`config.mk`:
```
export PLATFORM = ihp-sg13g2
export DESIGN_NAME = uart_rx_fifo
export DESIGN_NICKNAME = d
export VERILOG_FILES = /design/src/rtl/uart_pkg.sv /design/src/rtl/uart_fifo_ram.sv /design/src/rtl/uart_rx_fifo.sv
export SDC_FILE = /design/constraint.sdc
export NUM_CORES = 1
export LEC_CHECK = 0
export ABC_AREA = 1
export BUFFER_PORTS_ARGS = -buffer_cell sg13g2_buf_4
export CORE_UTILIZATION = 56
export CTS_BUF_LIST = sg13g2_buf_4 sg13g2_buf_8
export DETAILED_ROUTE_END_ITERATION = 10
export GPL_TIMING_DRIVEN = 0
export HOLD_SLACK_MARGIN = 0.05
export PLACE_DENSITY_LB_ADDON = 0.25
export SLEW_MARGIN = 20
export SYNTH_ARGS = -nofsm -noshare
export SYNTH_HDL_FRONTEND = slang
export SYNTH_SLANG_ARGS = --single-unit
```
`constraint.sdc`:
```
create_clock -name i_clk -period 1.2 [get_ports i_clk]
set_clock_uncertainty 0.05 [all_clocks]
set_input_delay 0.06 -clock i_clk [delete_from_list [all_inputs] [get_ports i_clk]]
set_output_delay 0.06 -clock i_clk [all_outputs]
set_load 0.005 [all_outputs]
```
`src/rtl/uart_pkg.sv`:
```
// Shared definitions for the UART receive buffer: entry layout and capture FSM states.
package uart_pkg;

  localparam int UART_ENTRY_W  = 10;
  localparam int UART_DATA_MSB = 7;
  localparam int UART_PAR_BIT  = 8;
  localparam int UART_FRM_BIT  = 9;

  typedef enum logic {
    RXF_IDLE     = 1'b0,
    RXF_WAIT_CLR = 1'b1
  } rxf_state_t;

  function automatic logic [UART_ENTRY_W-1:0] uart_pack_entry(
    input logic [7:0] data,
    input logic       parity_err,
    input logic       framing_err
  );
    return {framing_err, parity_err, data};
  endfunction

endpackage

```
`src/rtl/uart_fifo_ram.sv`:
```
// Storage array for the receive FIFO: synchronous write, asynchronous read, no reset.
module uart_fifo_ram #(
  parameter int depth     = 16,
  parameter int width     = 10,
  parameter int ptr_width = $clog2(depth)
) (
  input  logic                 i_clk,
  input  logic                 i_we,
  input  logic [ptr_width-1:0] i_waddr,
  input  logic [width-1:0]     i_wdata,
  input  logic [ptr_width-1:0] i_raddr,
  output logic [width-1:0]     o_rdata
);

  logic [width-1:0] r_mem [depth];

  always_ff @(posedge i_clk) begin
    if (i_we) begin
      r_mem[i_waddr] <= i_wdata;
    end
  end

  assign o_rdata = r_mem[i_raddr];

endmodule

```
`src/rtl/uart_rx_fifo.sv`:
```
// Receive-side buffer: acknowledges completed frames from uart_rx, stores them with
// their error flags in a first-word-fall-through FIFO, and counts errored frames.
module uart_rx_fifo
  import uart_pkg::*;
#(
  parameter int depth     = 16,
  parameter int ptr_width = $clog2(depth)
) (
  input  logic               i_clk,
  input  logic               i_rst_n,
  input  logic               i_rx_done,
  input  logic [7:0]         i_rx_data,
  input  logic               i_rx_parity_error,
  input  logic               i_rx_framing_error,
  output logic               o_rx_accept,
  output logic               o_valid,
  output logic [7:0]         o_data,
  output logic               o_parity_error,
  output logic               o_framing_error,
  input  logic               i_ready,
  output logic [ptr_width:0] o_count,
  output logic               o_full,
  output logic [7:0]         o_err_count,
  input  logic               i_clr_err
);

  localparam logic [ptr_width:0] CNT_FULL = (ptr_width + 1)'(depth);

  rxf_state_t              r_state;
  rxf_state_t              w_state_nxt;
  logic                    w_wr_en;
  logic                    w_rd_en;
  logic [ptr_width-1:0]    r_wr_ptr;
  logic [ptr_width-1:0]    r_rd_ptr;
  logic [ptr_width:0]      r_count;
  logic                    r_accept;
  logic [7:0]              r_err_count;
  logic [UART_ENTRY_W-1:0] w_wr_entry;
  logic [UART_ENTRY_W-1:0] w_rd_entry;

  assign o_valid     = (r_count != '0);
  assign o_full      = (r_count == CNT_FULL);
  assign o_count     = r_count;
  assign o_rx_accept = r_accept;
  assign o_err_count = r_err_count;

  assign w_rd_en    = o_valid && i_ready;
  assign w_wr_entry = uart_pack_entry(i_rx_data, i_rx_parity_error, i_rx_framing_error);

  // WAIT_CLR absorbs the cycle in which o_done is still high after the accept pulse.
  always_comb begin
    w_state_nxt = r_state;
    w_wr_en     = 1'b0;
    case (r_state)
      RXF_IDLE: begin
        if (i_rx_done && !o_full) begin
          w_wr_en     = 1'b1;
          w_state_nxt = RXF_WAIT_CLR;
        end
      end
      RXF_WAIT_CLR: begin
        if (!i_rx_done) begin
          w_state_nxt = RXF_IDLE;
        end
      end
      default: w_state_nxt = RXF_IDLE;
    endcase
  end

  always_ff @(posedge i_clk or negedge i_rst_n) begin
    if (!i_rst_n) begin
      r_state  <= RXF_IDLE;
      r_accept <= 1'b0;
    end else begin
      r_state  <= w_state_nxt;
      r_accept <= w_wr_en;
    end
  end

  always_ff @(posedge i_clk or negedge i_rst_n) begin
    if (!i_rst_n) begin
      r_wr_ptr <= '0;
      r_rd_ptr <= '0;
      r_count  <= '0;
    end else begin
      if (w_wr_en) begin
        r_wr_ptr <= r_wr_ptr + 1'b1;
      end
      if (w_rd_en) begin
        r_rd_ptr <= r_rd_ptr + 1'b1;
      end
      case ({w_wr_en, w_rd_en})
        2'b10:   r_count <= r_count + 1'b1;
        2'b01:   r_count <= r_count - 1'b1;
        default: r_count <= r_count;
      endcase
    end
  end

  always_ff @(posedge i_clk or negedge i_rst_n) begin
    if (!i_rst_n) begin
      r_err_count <= '0;
    end else if (i_clr_err) begin
      r_err_count <= '0;
    end else if (w_wr_en && (i_rx_parity_error || i_rx_framing_error)
                 && (r_err_count != '1)) begin
      r_err_count <= r_err_count + 1'b1;
    end
  end

  uart_fifo_ram #(
    .depth     (depth),
    .width     (UART_ENTRY_W),
    .ptr_width (ptr_width)
  ) u_ram (
    .i_clk   (i_clk),
    .i_we    (w_wr_en),
    .i_waddr (r_wr_ptr),
    .i_wdata (w_wr_entry),
    .i_raddr (r_rd_ptr),
    .o_rdata (w_rd_entry)
  );

  assign o_data          = w_rd_entry[UART_DATA_MSB:0];
  assign o_parity_error  = w_rd_entry[UART_PAR_BIT];
  assign o_framing_error = w_rd_entry[UART_FRM_BIT];

endmodule
```
==> metrics.md, run 1 <==
| Metric | Value |
|---|---|
| Hold Crit Class | `input pin to register` |
| Row count | `43` |
| Worst-skew pair later-pin latency | `0.33 ns` |
| Share of cells above drive strength 1 | `0.3158` |
| GRT overflow | `0` |
| RSZ-0062 raised after global routing | `true` |
| Failing checks | `fanout limit, setup timing` |
| PortBufs | `39` |
| CTS Root Cell | `buf_8` |
| H-tree depth | `5` |
| GR Util Metal4 | `0.05562` |
| Busiest layer in global routing | `Metal2` |
| Non-Filler Instances | `1422` |
| Die Span Y | `201.8 um` |
| Top cell type's share of synthesized area | `0.5756` |
| Die W | `201.8 um` |
| ANT nets after route | `0` |
| Slew Viols, Final | `0` |
| Starting Density | `0.5770` |
| Syn Area/Cell | `16.09 sq um` |
| Measured slew at the worst slew-check pin | `0.3982 ns` |
| GRT Metal3 Usage | `0.2350` |
| Fmax | `525.1 MHz` |
| Clk buf depth | `3` |
| Synth Register Bits | `183` |
| Library cells used by synthesis | `27` |
| Final period util | `1.587` |
| VDD IR max | `27.25 mV` |
| Arrival time worst endpoint | `1.79 ns` |
| GP Congestion | `0.4959` |
| Family with the most delay on the worst path | `buffers and inverters` |
| DPL Wire Length | `30.71 mm` |
| Die footprint | `0.04071 sq mm` |
| Cell total after placement | `1236` |
| Status | `complete, but fails checks` |
| Residual DRC | `0` |
| All-Layer GR Usage | `0.1665` |
| WP buf/inv | `6` |
| CTS tree | `done` |
| Post-Syn Area | `0.01557 sq mm` |
| Vias | `10850` |
| Fill count | `572` |
| First-pass GRT wire length | `74.42 mm` |
| Metal2 Resource Use GR | `0.3976` |
| Gate Count Post-Synth | `968` |
| Max-fanout violation count | `1` |
| WP data required | `1.09 ns` |
| Worst path max stage delay | `0.20 ns` |
| Post-DR vias/cell | `7.633` |
| Power per cell area | `1224 mW/mm^2` |
| Ports | `41` |
| Initial antenna violation count | `0` |
| Synthesis warning total | `1` |
| Core area | `0.02699 sq mm` |
| Final core occ | `0.8839` |
| Cts bufs inserted | `49` |
| Area growth, synth to finish | `53.20%` |
| Slowest cell on the critical path | `o21ai_1` |
| Startpoint types | `register` |
| CP Class | `register to output port` |
| Placement Setup Slack | `-0.6701 ns` |
| WL/cell | `45.69 um` |
| Sequential share of the synthesized area | `0.5756` |
| Worst rel slew slack | `0.8412` |
| Total power | `0.02922 W` |
| Final worst setup slack | `-0.7046 ns` |
| Top post-synthesis cells by area | `dfrbpq_1 58%, o21ai_1 10%, nand2_1 9.8%` |
| CP endpoint kind | `output port` |
| Crit-path cells | `buf_2, buf_8, buf_16, buf_16, buf_1, nand2_2, o21ai_1, o21ai_1, a21oi_1, o21ai_1, buf_4` |
| Max_cap viols | `0` |
| Setup violations, final | `186` |
| Largest net degree at the start of global routing | `17` |
| Min Tclk post-route | `1.905 ns` |
| Final Hold Viols | `0` |
| Diode count | `0` |
| 1st-pass router iterations | `5` |
| Largest fanout on the critical path | `7` |
| CTS Sinks | `183` |
| Leakage power | `501.4 nW` |
| Tapcells | `0` |
| Fin nets | `1429` |
| Final wirelength | `64.98 mm` |
| Vias in the first global route | `9056` |
| Biggest area consumer among synthesized cells | `dfrbpq_1` |
| Clock-pin transition on the worst setup and hold timing paths | `0.04 ns` |
| Most frequent CP cell | `o21ai_1` |
| Number of DRC markers in iteration 0 | `1691` |
[worst paths after layout]
path | depth (start not counted) | to | start | slack, ns
worst max register to register | 13 | o_count[4]$_DFFE_PN0P_ | o_count[1]$_DFFE_PN0P_ | -0.45
min in group asynchronous | 2 | r_wr_ptr[3]$_DFFE_PN0P_ | i_rst_n | 0.22
max in group asynchronous | 4 | o_count[3]$_DFFE_PN0P_ | i_rst_n | 0.13
worst min-delay path | 6 | r_rd_ptr[3]$_DFFE_PN0P_ | i_ready | 0.17
worst min register to register | 2 | u_ram.r_mem[4][8]$_DFFE_PP_ | u_ram.r_mem[4][8]$_DFFE_PP_ | 0.24
worst max-delay path | 11 | o_data[7] | r_rd_ptr[0]$_DFFE_PN0P_ | -0.70
[per-layer routing]
metal	part of all wire	routed length, um
Metal2	0.39	25210
Metal3	0.37	23960
Metal4	0.22	14500
Metal5	0.020	1305
[layout make-up]
class | instances | area [sq um] | area share
multi-input combinational | 663 | 6418 | 0.2690
inverter | 52 | 339.3 | 0.01422
sequential | 183 | 8978 | 0.3762
buffer | 67 | 1198 | 0.05019
clock buffer | 49 | 1156 | 0.04844
tie | 160 | 1161 | 0.04867
timing repair buffer | 238 | 4558 | 0.1910
clock inverter | 10 | 54.43 | 0.002281
[flip-flops by register name, summed over array words and instances, names as in the netlist]
| signal | flops |
|---|---|
| o_err_count | 8 |
| r_rd_ptr | 4 |
| u_ram.r_mem | 160 |
| r_wr_ptr | 4 |
| o_rx_accept | 1 |
| r_state | 1 |
| o_count | 5 |
[through the flow]
| stage | setup TNS [ns] | cell area, sq um | hold slack, ns |
|---|---|---|---|
| 2_1_floorplan | 0 | 16730 | 0.1013 |
| 3_3_place_gp | -26.60 | 17300 | 0.1672 |
| 3_5_place_dp | -50.85 | 17800 | 0.1702 |
| 4_1_cts | -16.11 | 22100 | 0.06206 |
| 5_1_grt | -64.29 | 23860 | 0.1711 |
| 6_report | -58.42 | 23860 | 0.1707 |
[repair_timing]
action | in CTS | in global routing
hold buffers | 13 | 0
endpoints found under the hold margin | 66 | 0
resized for setup | 335 | 205
pin swaps | 27 | 54
setup endpoints to repair | 184 | 188
setup buffers | 89 | 45
cloned | 0 | 0
[tightest hold or removal path, cell delays in order]
cell	delay, ns
buf_4	0.06
nor2b_2	0.09
buf_2	0.09
inv_2	0.07
nor3_2	0.06
xnor2_1	0.08
[power by group]
group          internal [W]  total, W  switching (W)
combinational       0.00470    0.0110        0.00627
clock               0.00302   0.00513        0.00211
sequential           0.0117    0.0131        0.00138
[Yosys cell counts, drive strengths merged]
cell      n
nand2   218
dfrbpq  183
o21ai   173
buf      69
a21oi    63
nand3    57
inv      52
nand2b   49
nor2     39
a22oi    18
nor3     12
nor2b    11
xnor2     8
a221oi    6
mux2      3
a21o      2
and2      2
nand4     1
tiehi     1
xor2      1
[logic make-up after synthesis]
group / share of synthesized area
simple gates: 0.2006
xor+xnor: 0.008388
buf+inv: 0.05382
compound gates: 0.1576
mux: 0.003495
other cells: 0.0004660
flops: 0.5756
[cell usage in the layout (no fill, tap or decap), types with 4 or more instances in the layout]
master	synthesis	layout
nor2_2	5	28
buf_2	29	30
a221oi_1	6	6
dfrbpq_2	0	7
dlygate4sd3_1	0	13
buf_1	40	85
inv_1	51	53
o21ai_1	173	173
tiehi	1	160
nor2b_2	3	7
dfrbpq_1	183	176
buf_4	0	48
buf_8	0	136
nand2_2	7	111
nor2_1	34	11
nand2b_1	48	48
a22oi_1	18	18
nand2_1	211	107
nor3_2	0	11
nor2b_1	8	4
inv_2	1	4
a21oi_1	62	44
xnor2_1	8	8
a21oi_2	1	19
buf_16	0	42
nand3_1	57	57
(Power assumes the default switching activity.)
==> run 2: changes to the inputs <==
--- a/config.mk
+++ b/config.mk
@@ -7,10 +7,10 @@
 export LEC_CHECK = 0
 export ABC_AREA = 1
 export BUFFER_PORTS_ARGS = -buffer_cell sg13g2_buf_4
+export CORE_ASPECT_RATIO = 1.5
 export CORE_UTILIZATION = 56
 export CTS_BUF_LIST = sg13g2_buf_4 sg13g2_buf_8
 export DETAILED_ROUTE_END_ITERATION = 10
-export GPL_TIMING_DRIVEN = 0
 export HOLD_SLACK_MARGIN = 0.05
 export PLACE_DENSITY_LB_ADDON = 0.25
 export SLEW_MARGIN = 20
==> metrics.md, run 2 (synthesized netlist as in run 1, its figures left out) <==
| Metric | Value |
|---|---|
| R2r worst-path depth | `12` |
| Fmax | `639.7 MHz` |
| Vias | `8641` |
| Net switching fraction of the power | `0.2790` |
| Clk pwr share | `0.185` |
| WL/cell | `28.42 um` |
| Residual DRC | `0` |
| RSZ-0062 raised after global routing | `true` |
| Startpoint types | `register` |
| VDD IR max | `26.25 mV` |
| Cts bufs inserted | `49` |
| Sequential share of power | `0.484` |
| HP Start | `i_rx_done` |
| Die Span Y | `239.3 um` |
| Worst-skew pair later-pin latency | `0.31 ns` |
| CTS Root Cell | `buf_8` |
| Largest fanout on the critical path | `6` |
| Vias in the first global route | `7765` |
| Max-fanout violation count | `1` |
| PortBufs | `40` |
| Design Area, Final | `0.02223 sq mm` |
| Final Hold Viols | `0` |
| Share of cells above drive strength 1 | `0.2698` |
| Post-DR vias/cell | `6.284` |
| Failing checks | `fanout limit, setup timing` |
| GP Congestion | `0.4927` |
| RR Startpoint | `o_count[0]$_DFFE_PN0P_` |
| Metal2 Wirelength | `20.76 mm` |
| Max reg flops | `160` |
| Metal4 routed WL | `3.969 mm` |
| Core area | `0.02721 sq mm` |
| Total power | `0.02648 W` |
| Largest Register | `u_ram.r_mem` |
| Metal3 wire length | `14.28 mm` |
| Slew Viols, Final | `0` |
| Fin nets | `1382` |
| Number of DRC markers in iteration 0 | `862` |
| All-Layer GR Usage | `0.1125` |
| Die footprint | `0.04095 sq mm` |
| Largest net degree at the start of global routing | `17` |
| Most common library cell in the layout ignoring fill and taps | `dfrbpq_1` |
| Hold Path Sink | `o_rx_accept$_DFF_PN0_` |
| Diode count | `0` |
| Clk buf depth | `3` |
| CTS tree | `done` |
| 1st-pass router iterations | `5` |
| Area post-placement | `0.01855 sq mm` |
| Row count | `53` |
| Clock-pin transition on the worst setup and hold timing paths | `0.03 ns` |
| DPL Wire Length | `24.11 mm` |
| Final period util | `1.303` |
| Tapcells | `0` |
| Combinational power share | `0.332` |
| Ports | `41` |
| R2R Setup Slk | `-0.22 ns` |
| Starting Density | `0.5723` |
| Worst rel slew slack | `0.8808` |
| Most frequent cells in the layout | `175 x dfrbpq_1, 173 x o21ai_1, 160 x tiehi` |
| First-pass GRT wire length | `52.54 mm` |
| Final worst setup slack | `-0.3633 ns` |
| Max_cap viols | `0` |
| ANT nets after route | `0` |
| Initial antenna violation count | `0` |
| CP endpoint kind | `output port` |
| Hold Crit Class | `input pin to register` |
| Arrival time worst endpoint | `1.45 ns` |
| Reg-to-reg endpoint | `u_ram.r_mem[2][7]$_DFFE_PP_` |
| Area growth, synth to finish | `42.72%` |
| Measured slew at the worst slew-check pin | `0.2988 ns` |
| GRT overflow | `0` |
| Hold path cells | `7` |
| Sw Pwr | `0.007389 W` |
| CTS Sinks | `183` |
| Die W | `171.2 um` |
| Status | `complete, but fails checks` |
| WHS | `0.1239 ns` |
| CP Class | `register to output port` |
| Final wirelength | `39.07 mm` |
| WP data required | `1.09 ns` |
| Power per cell area | `1191 mW/mm^2` |
| Leakage power | `539.1 nW` |
| Setup violations, final | `179` |
| H-tree depth | `5` |
| Total internal power | `0.01909 W` |
| Min Tclk post-route | `1.563 ns` |
[run 2: repair_timing]
item | CTS | global route
cloned | 0 | 0
gates resized for setup | 108 | 175
hold endpoints to repair | 59 | 0
hold buffers | 14 | 0
pin swaps | 21 | 42
endpoints found under the setup margin | 176 | 186
setup buffers | 27 | 24
[run 2: power groups by stage]
stage / combinational [W] / sequential [W] / clock [W]
2_1_floorplan: 0.00381 / 0.0124 / 0
5_1_grt: 0.00943 / 0.0130 / 0.00515
4_1_cts: 0.00746 / 0.0126 / 0.00483
6_report: 0.00879 / 0.0128 / 0.00489
3_3_place_gp: 0.00666 / 0.0126 / 0
3_5_place_dp: 0.00680 / 0.0127 / 0
[run 2: cell type report]
cell class                      instances  area [sq um]
Clock buffer                           49          1156
Clock inverter                         10         54.43
Fill cell                             907          4986
Inverter                               52         319.3
Multi-Input combinational cell        663          6252
Sequential cell                       183          8979
Tie cell                              160          1161
Timing Repair Buffer                  258          4306
[run 2: per-layer routing]
layer   share of wire  track usage  vias up
Metal3           0.37       0.1535      561
Metal5         0.0015            0        -
Metal1              -            -     4020
Metal2           0.53       0.3003     4056
Metal4           0.10      0.01051        4
[run 2: worst max-delay path: stages (launching register included)]
cell and delay (ns):
dfrbpq_2 0.22, buf_8 0.11, buf_8 0.08, o21ai_1 0.10
a21oi_1 0.06, a221oi_1 0.13, nor2_1 0.08, o21ai_1 0.15
nand2_1 0.11, buf_4 0.10
[run 2: worst max-delay path by stage]
stage                     slack, ns  cells past startpoint                     from                      endpoint
after detailed placement      -0.15                      9   o_count[1]$_DFFE_PN0P_   u_ram.r_mem[9][4]$_DFFE_PP_
final                         -0.36                      9  r_rd_ptr[0]$_DFFE_PN0P_                     o_data[5]
after global routing          -0.45                      9  r_rd_ptr[0]$_DFFE_PN0P_                     o_data[5]
after CTS                     -0.33                      9  r_rd_ptr[0]$_DFFE_PN0P_                     o_data[5]
after floorplan               0.003                      9   o_count[2]$_DFFE_PN0P_        o_count[4]$_DFFE_PN0P_
after global placement        -0.07                     10   o_count[1]$_DFFE_PN0P_  u_ram.r_mem[12][2]$_DFFE_PP_
[run 2: stage by stage]
step                TNS [ns]  setup WS [ns]  instances    util
floorplan                  0       0.002515       1127       -
global placement      -2.756       -0.07187       1258  0.6818
detailed placement    -8.476        -0.1513       1258  0.6818
CTS                   -4.284        -0.3282       1356  0.7647
global route          -34.94        -0.4537       1375  0.8168
finish                -21.68        -0.3633       1375  0.8168
==> run 3: changes to the inputs <==
--- a/config.mk
+++ b/config.mk
@@ -5,7 +5,6 @@
 export SDC_FILE = /design/constraint.sdc
 export NUM_CORES = 1
 export LEC_CHECK = 0
-export ABC_AREA = 1
 export BUFFER_PORTS_ARGS = -buffer_cell sg13g2_buf_4
 export CORE_ASPECT_RATIO = 1.5
 export CORE_UTILIZATION = 56
==> metrics.md, run 3 <==
| Metric | Value |
|---|---|
| Status | `complete, but fails checks` |
| Failing checks | `fanout limit, setup timing` |
| Compound-Gate Fraction of Synth Area | `0.02527` |
| CP Class | `register to output port` |
| Metal2 Resource Use GR | `0.2629` |
| Final worst setup slack | `-0.2215 ns` |
| Max-fanout violation count | `1` |
| Largest Register | `u_ram.r_mem` |
| Setup violations, final | `170` |
| Hold Path Sink | `u_ram.r_mem[0][8]$_DFFE_PP_` |
| Fin nets | `964` |
| Largest net degree at the start of global routing | `17` |
| Top cell type's share of synthesized area | `0.5633` |
| RR Startpoint | `o_count[0]$_DFFE_PN0P_` |
| CTS Sinks | `183` |
| DPL Wire Length | `21.35 mm` |
| WHS | `0.09683 ns` |
| Synthesis warning total | `1` |
| Most common library cell in the layout ignoring fill and taps | `dfrbpq_1` |
| Worst-skew pair later-pin latency | `0.31 ns` |
| Arrival time worst endpoint | `1.31 ns` |
| Most frequent CP cell | `buf_4` |
| Clk buf depth | `3` |
| Synth Register Bits | `183` |
| WP data required | `1.09 ns` |
| ANT nets after route | `0` |
| Leakage power | `668.0 nW` |
| H-tree depth | `5` |
| Max reg flops | `160` |
| Xor and xnor area share after synthesis | `0.009120` |
| All-Layer GR Usage | `0.09360` |
| GRT Metal3 Usage | `0.1203` |
| Die Span Y | `241.5 um` |
| Post-synthesis simple-gate area fraction | `0.06202` |
| RSZ-0062 raised after global routing | `true` |
| Family with the most delay on the worst path | `buffers and inverters` |
| Ports | `41` |
| VDD IR max | `12.79 mV` |
| Top post-synthesis cells by area | `dfrbpq_1 56%, mux2_1 19%, mux4_1 9.6%` |
| Fmax | `703.5 MHz` |
| Core area | `0.02802 sq mm` |
| Busiest layer in global routing | `Metal2` |
| Max_cap viols | `0` |
| Initial antenna violation count | `0` |
| Final Hold Viols | `0` |
| WL/cell | `30.11 um` |
| Worst path max stage delay | `0.21 ns` |
| Count leader, synth | `dfrbpq_1` |
| Hold Crit Class | `input pin to register` |
| Post-DR vias/cell | `6.097` |
| Post-synthesis mux area share | `0.2850` |
| Sequential share of the synthesized area | `0.5633` |
| Share of cells above drive strength 1 | `0.1851` |
| Final wirelength | `28.78 mm` |
| GR Util Metal4 | `0.004973` |
| Biggest area consumer among synthesized cells | `dfrbpq_1` |
| Clock-pin transition on the worst setup and hold timing paths | `0.03 ns` |
| Hold path cells | `3` |
| Post-Syn Area | `0.01592 sq mm` |
| Worst rel slew slack | `0.8882` |
| Area growth, synth to finish | `27.17%` |
| Largest fanout on the critical path | `7` |
| Startpoint types | `register` |
| Vias in the first global route | `6169` |
| Library cells used by synthesis | `33` |
| Largest family of logic cells by synthesized area | `multiplexers` |
| Die footprint | `0.04169 sq mm` |
| GRT overflow | `0` |
| R2r worst-path depth | `7` |
| Cts bufs inserted | `49` |
| Crit-path cells | `buf_8, buf_4, mux4_1, a22oi_1, nand2_1, buf_4` |
| Power per cell area | `1216 mW/mm^2` |
| Starting Density | `0.5680` |
| CTS tree | `done` |
| R2R Setup Slk | `-0.17 ns` |
| Main flop type after synthesis | `dfrbpq_1` |
| 1st-pass router iterations | `4` |
| Number of DRC markers in iteration 0 | `287` |
| Vias | `5829` |
| Residual DRC | `0` |
| Most frequent cells in the layout | `177 x dfrbpq_1, 166 x mux2_1, 160 x tiehi` |
| Setup TNS | `-18.26 ns` |
| CP endpoint kind | `output port` |
| WP buf/inv | `3` |
| Tapcells | `0` |
| Non-Filler Instances | `956` |
| Final period util | `1.185` |
| Cell total after placement | `872` |
| Row count | `54` |
| GP Congestion | `0.5028` |
| Reg-to-reg endpoint | `u_ram.r_mem[10][4]$_DFFE_PP_` |
| Min Tclk post-route | `1.421 ns` |
| HP Start | `i_rx_parity_error` |
| PortBufs | `40` |
| Total power | `0.02461 W` |
| CTS Root Cell | `buf_8` |
| Measured slew at the worst slew-check pin | `0.2804 ns` |
| Slew Viols, Final | `0` |
| Diode count | `0` |
| Slowest cell on the critical path | `dfrbpq_2` |
| Synth cell count leaders | `183 x dfrbpq_1, 166 x mux2_1, 40 x mux4_1` |
| Die W | `172.7 um` |
| Fill count | `1086` |
| Gate Count Post-Synth | `623` |
| First-pass GRT wire length | `43.96 mm` |
| Syn Area/Cell | `25.55 sq um` |
## run 3: cell count changes after synthesis, moves of 10 or more
cell	before	now
nand2b_1	48	5
inv_1	51	13
buf_2	29	9
a21oi_1	62	10
mux4_1	0	40
buf_4	0	10
nand2_1	211	15
nor2_1	34	14
o21ai_1	173	2
nand3_1	57	20
buf_8	0	10
mux2_1	3	166
## run 3: power breakdown
part	total, W	switching [W]	internal [W]
sequential	0.0128	0.000993	0.0118
combinational	0.00709	0.00255	0.00454
clock	0.00475	0.00174	0.00301
## run 3: worst max-delay path by stage
stage	to	start	slack, ns	cells after the start
after floorplan	u_ram.r_mem[7][8]$_DFFE_PP_	o_count[3]$_DFFE_PN0P_	-0.14	10
after global placement	u_ram.r_mem[10][9]$_DFFE_PP_	o_count[0]$_DFFE_PN0P_	-0.10	7
after detailed placement	u_ram.r_mem[10][4]$_DFFE_PP_	o_count[0]$_DFFE_PN0P_	-0.18	7
after CTS	o_data[5]	r_rd_ptr[1]$_DFFE_PN0P_	-0.24	6
after global routing	o_data[0]	r_rd_ptr[1]$_DFFE_PN0P_	-0.29	6
final	o_data[0]	r_rd_ptr[1]$_DFFE_PN0P_	-0.22	6
## run 3: per-stage QoR
stage | setup WS (ns) | util | cell area, sq um
after global placement | -0.1030 | 0.6551 | 18360
after detailed placement | -0.1791 | 0.6551 | 18360
after global routing | -0.2856 | 0.7223 | 20240
after floorplan | -0.1362 | - | 17120
final | -0.2215 | 0.7223 | 20240
after CTS | -0.2423 | 0.7139 | 20000
## run 3: cells by family (layout without fill, tap and decap cells)
| kind of cell | count (synthesis) | in the layout |
|---|---|---|
| and+or+nand+nor | 104 | 104 |
| AOI/OAI and AO/OA | 37 | 37 |
| muxes | 206 | 206 |
| other | 1 | 160 |
| DFF | 183 | 183 |
| buffers and inverters | 82 | 256 |
| xor gates and xnor gates | 10 | 10 |
## run 3: area by class of cell
cell class                 count  area, sq um  share of cell area
clock buffer                  49         1156             0.05710
clock inverter                 9        48.99            0.002420
inverter                      14        90.72            0.004482
multi-input combinational    357         6133              0.3030
sequential                   183         8976              0.4435
tie                          160         1161             0.05737
timing repair buffer         184         2674              0.1321
## run 3: timing repair
action | 4_1_cts | 5_1_grt
setup buffers | 11 | 11
resized for setup | 37 | 31
cloned | 0 | 0
hold buffers | 12 | 1
hold endpoints to repair | 61 | 2
endpoints found under the setup margin | 179 | 182
pin swaps | 14 | 11
## run 3: worst min-delay path: stages
cell and delay [ns]:
buf_4 0.07, buf_1 0.15, mux2_1 0.14
## run 3: layer usage
| metal | share of wire | wire length (um) | vias to the layer above |
|---|---|---|---|
| Metal5 | 0 | 0 | - |
| Metal4 | 0.045 | 1291 | 0 |
| Metal2 | 0.59 | 17090 | 2701 |
| Metal1 | - | - | 2963 |
| Metal3 | 0.36 | 10410 | 165 |
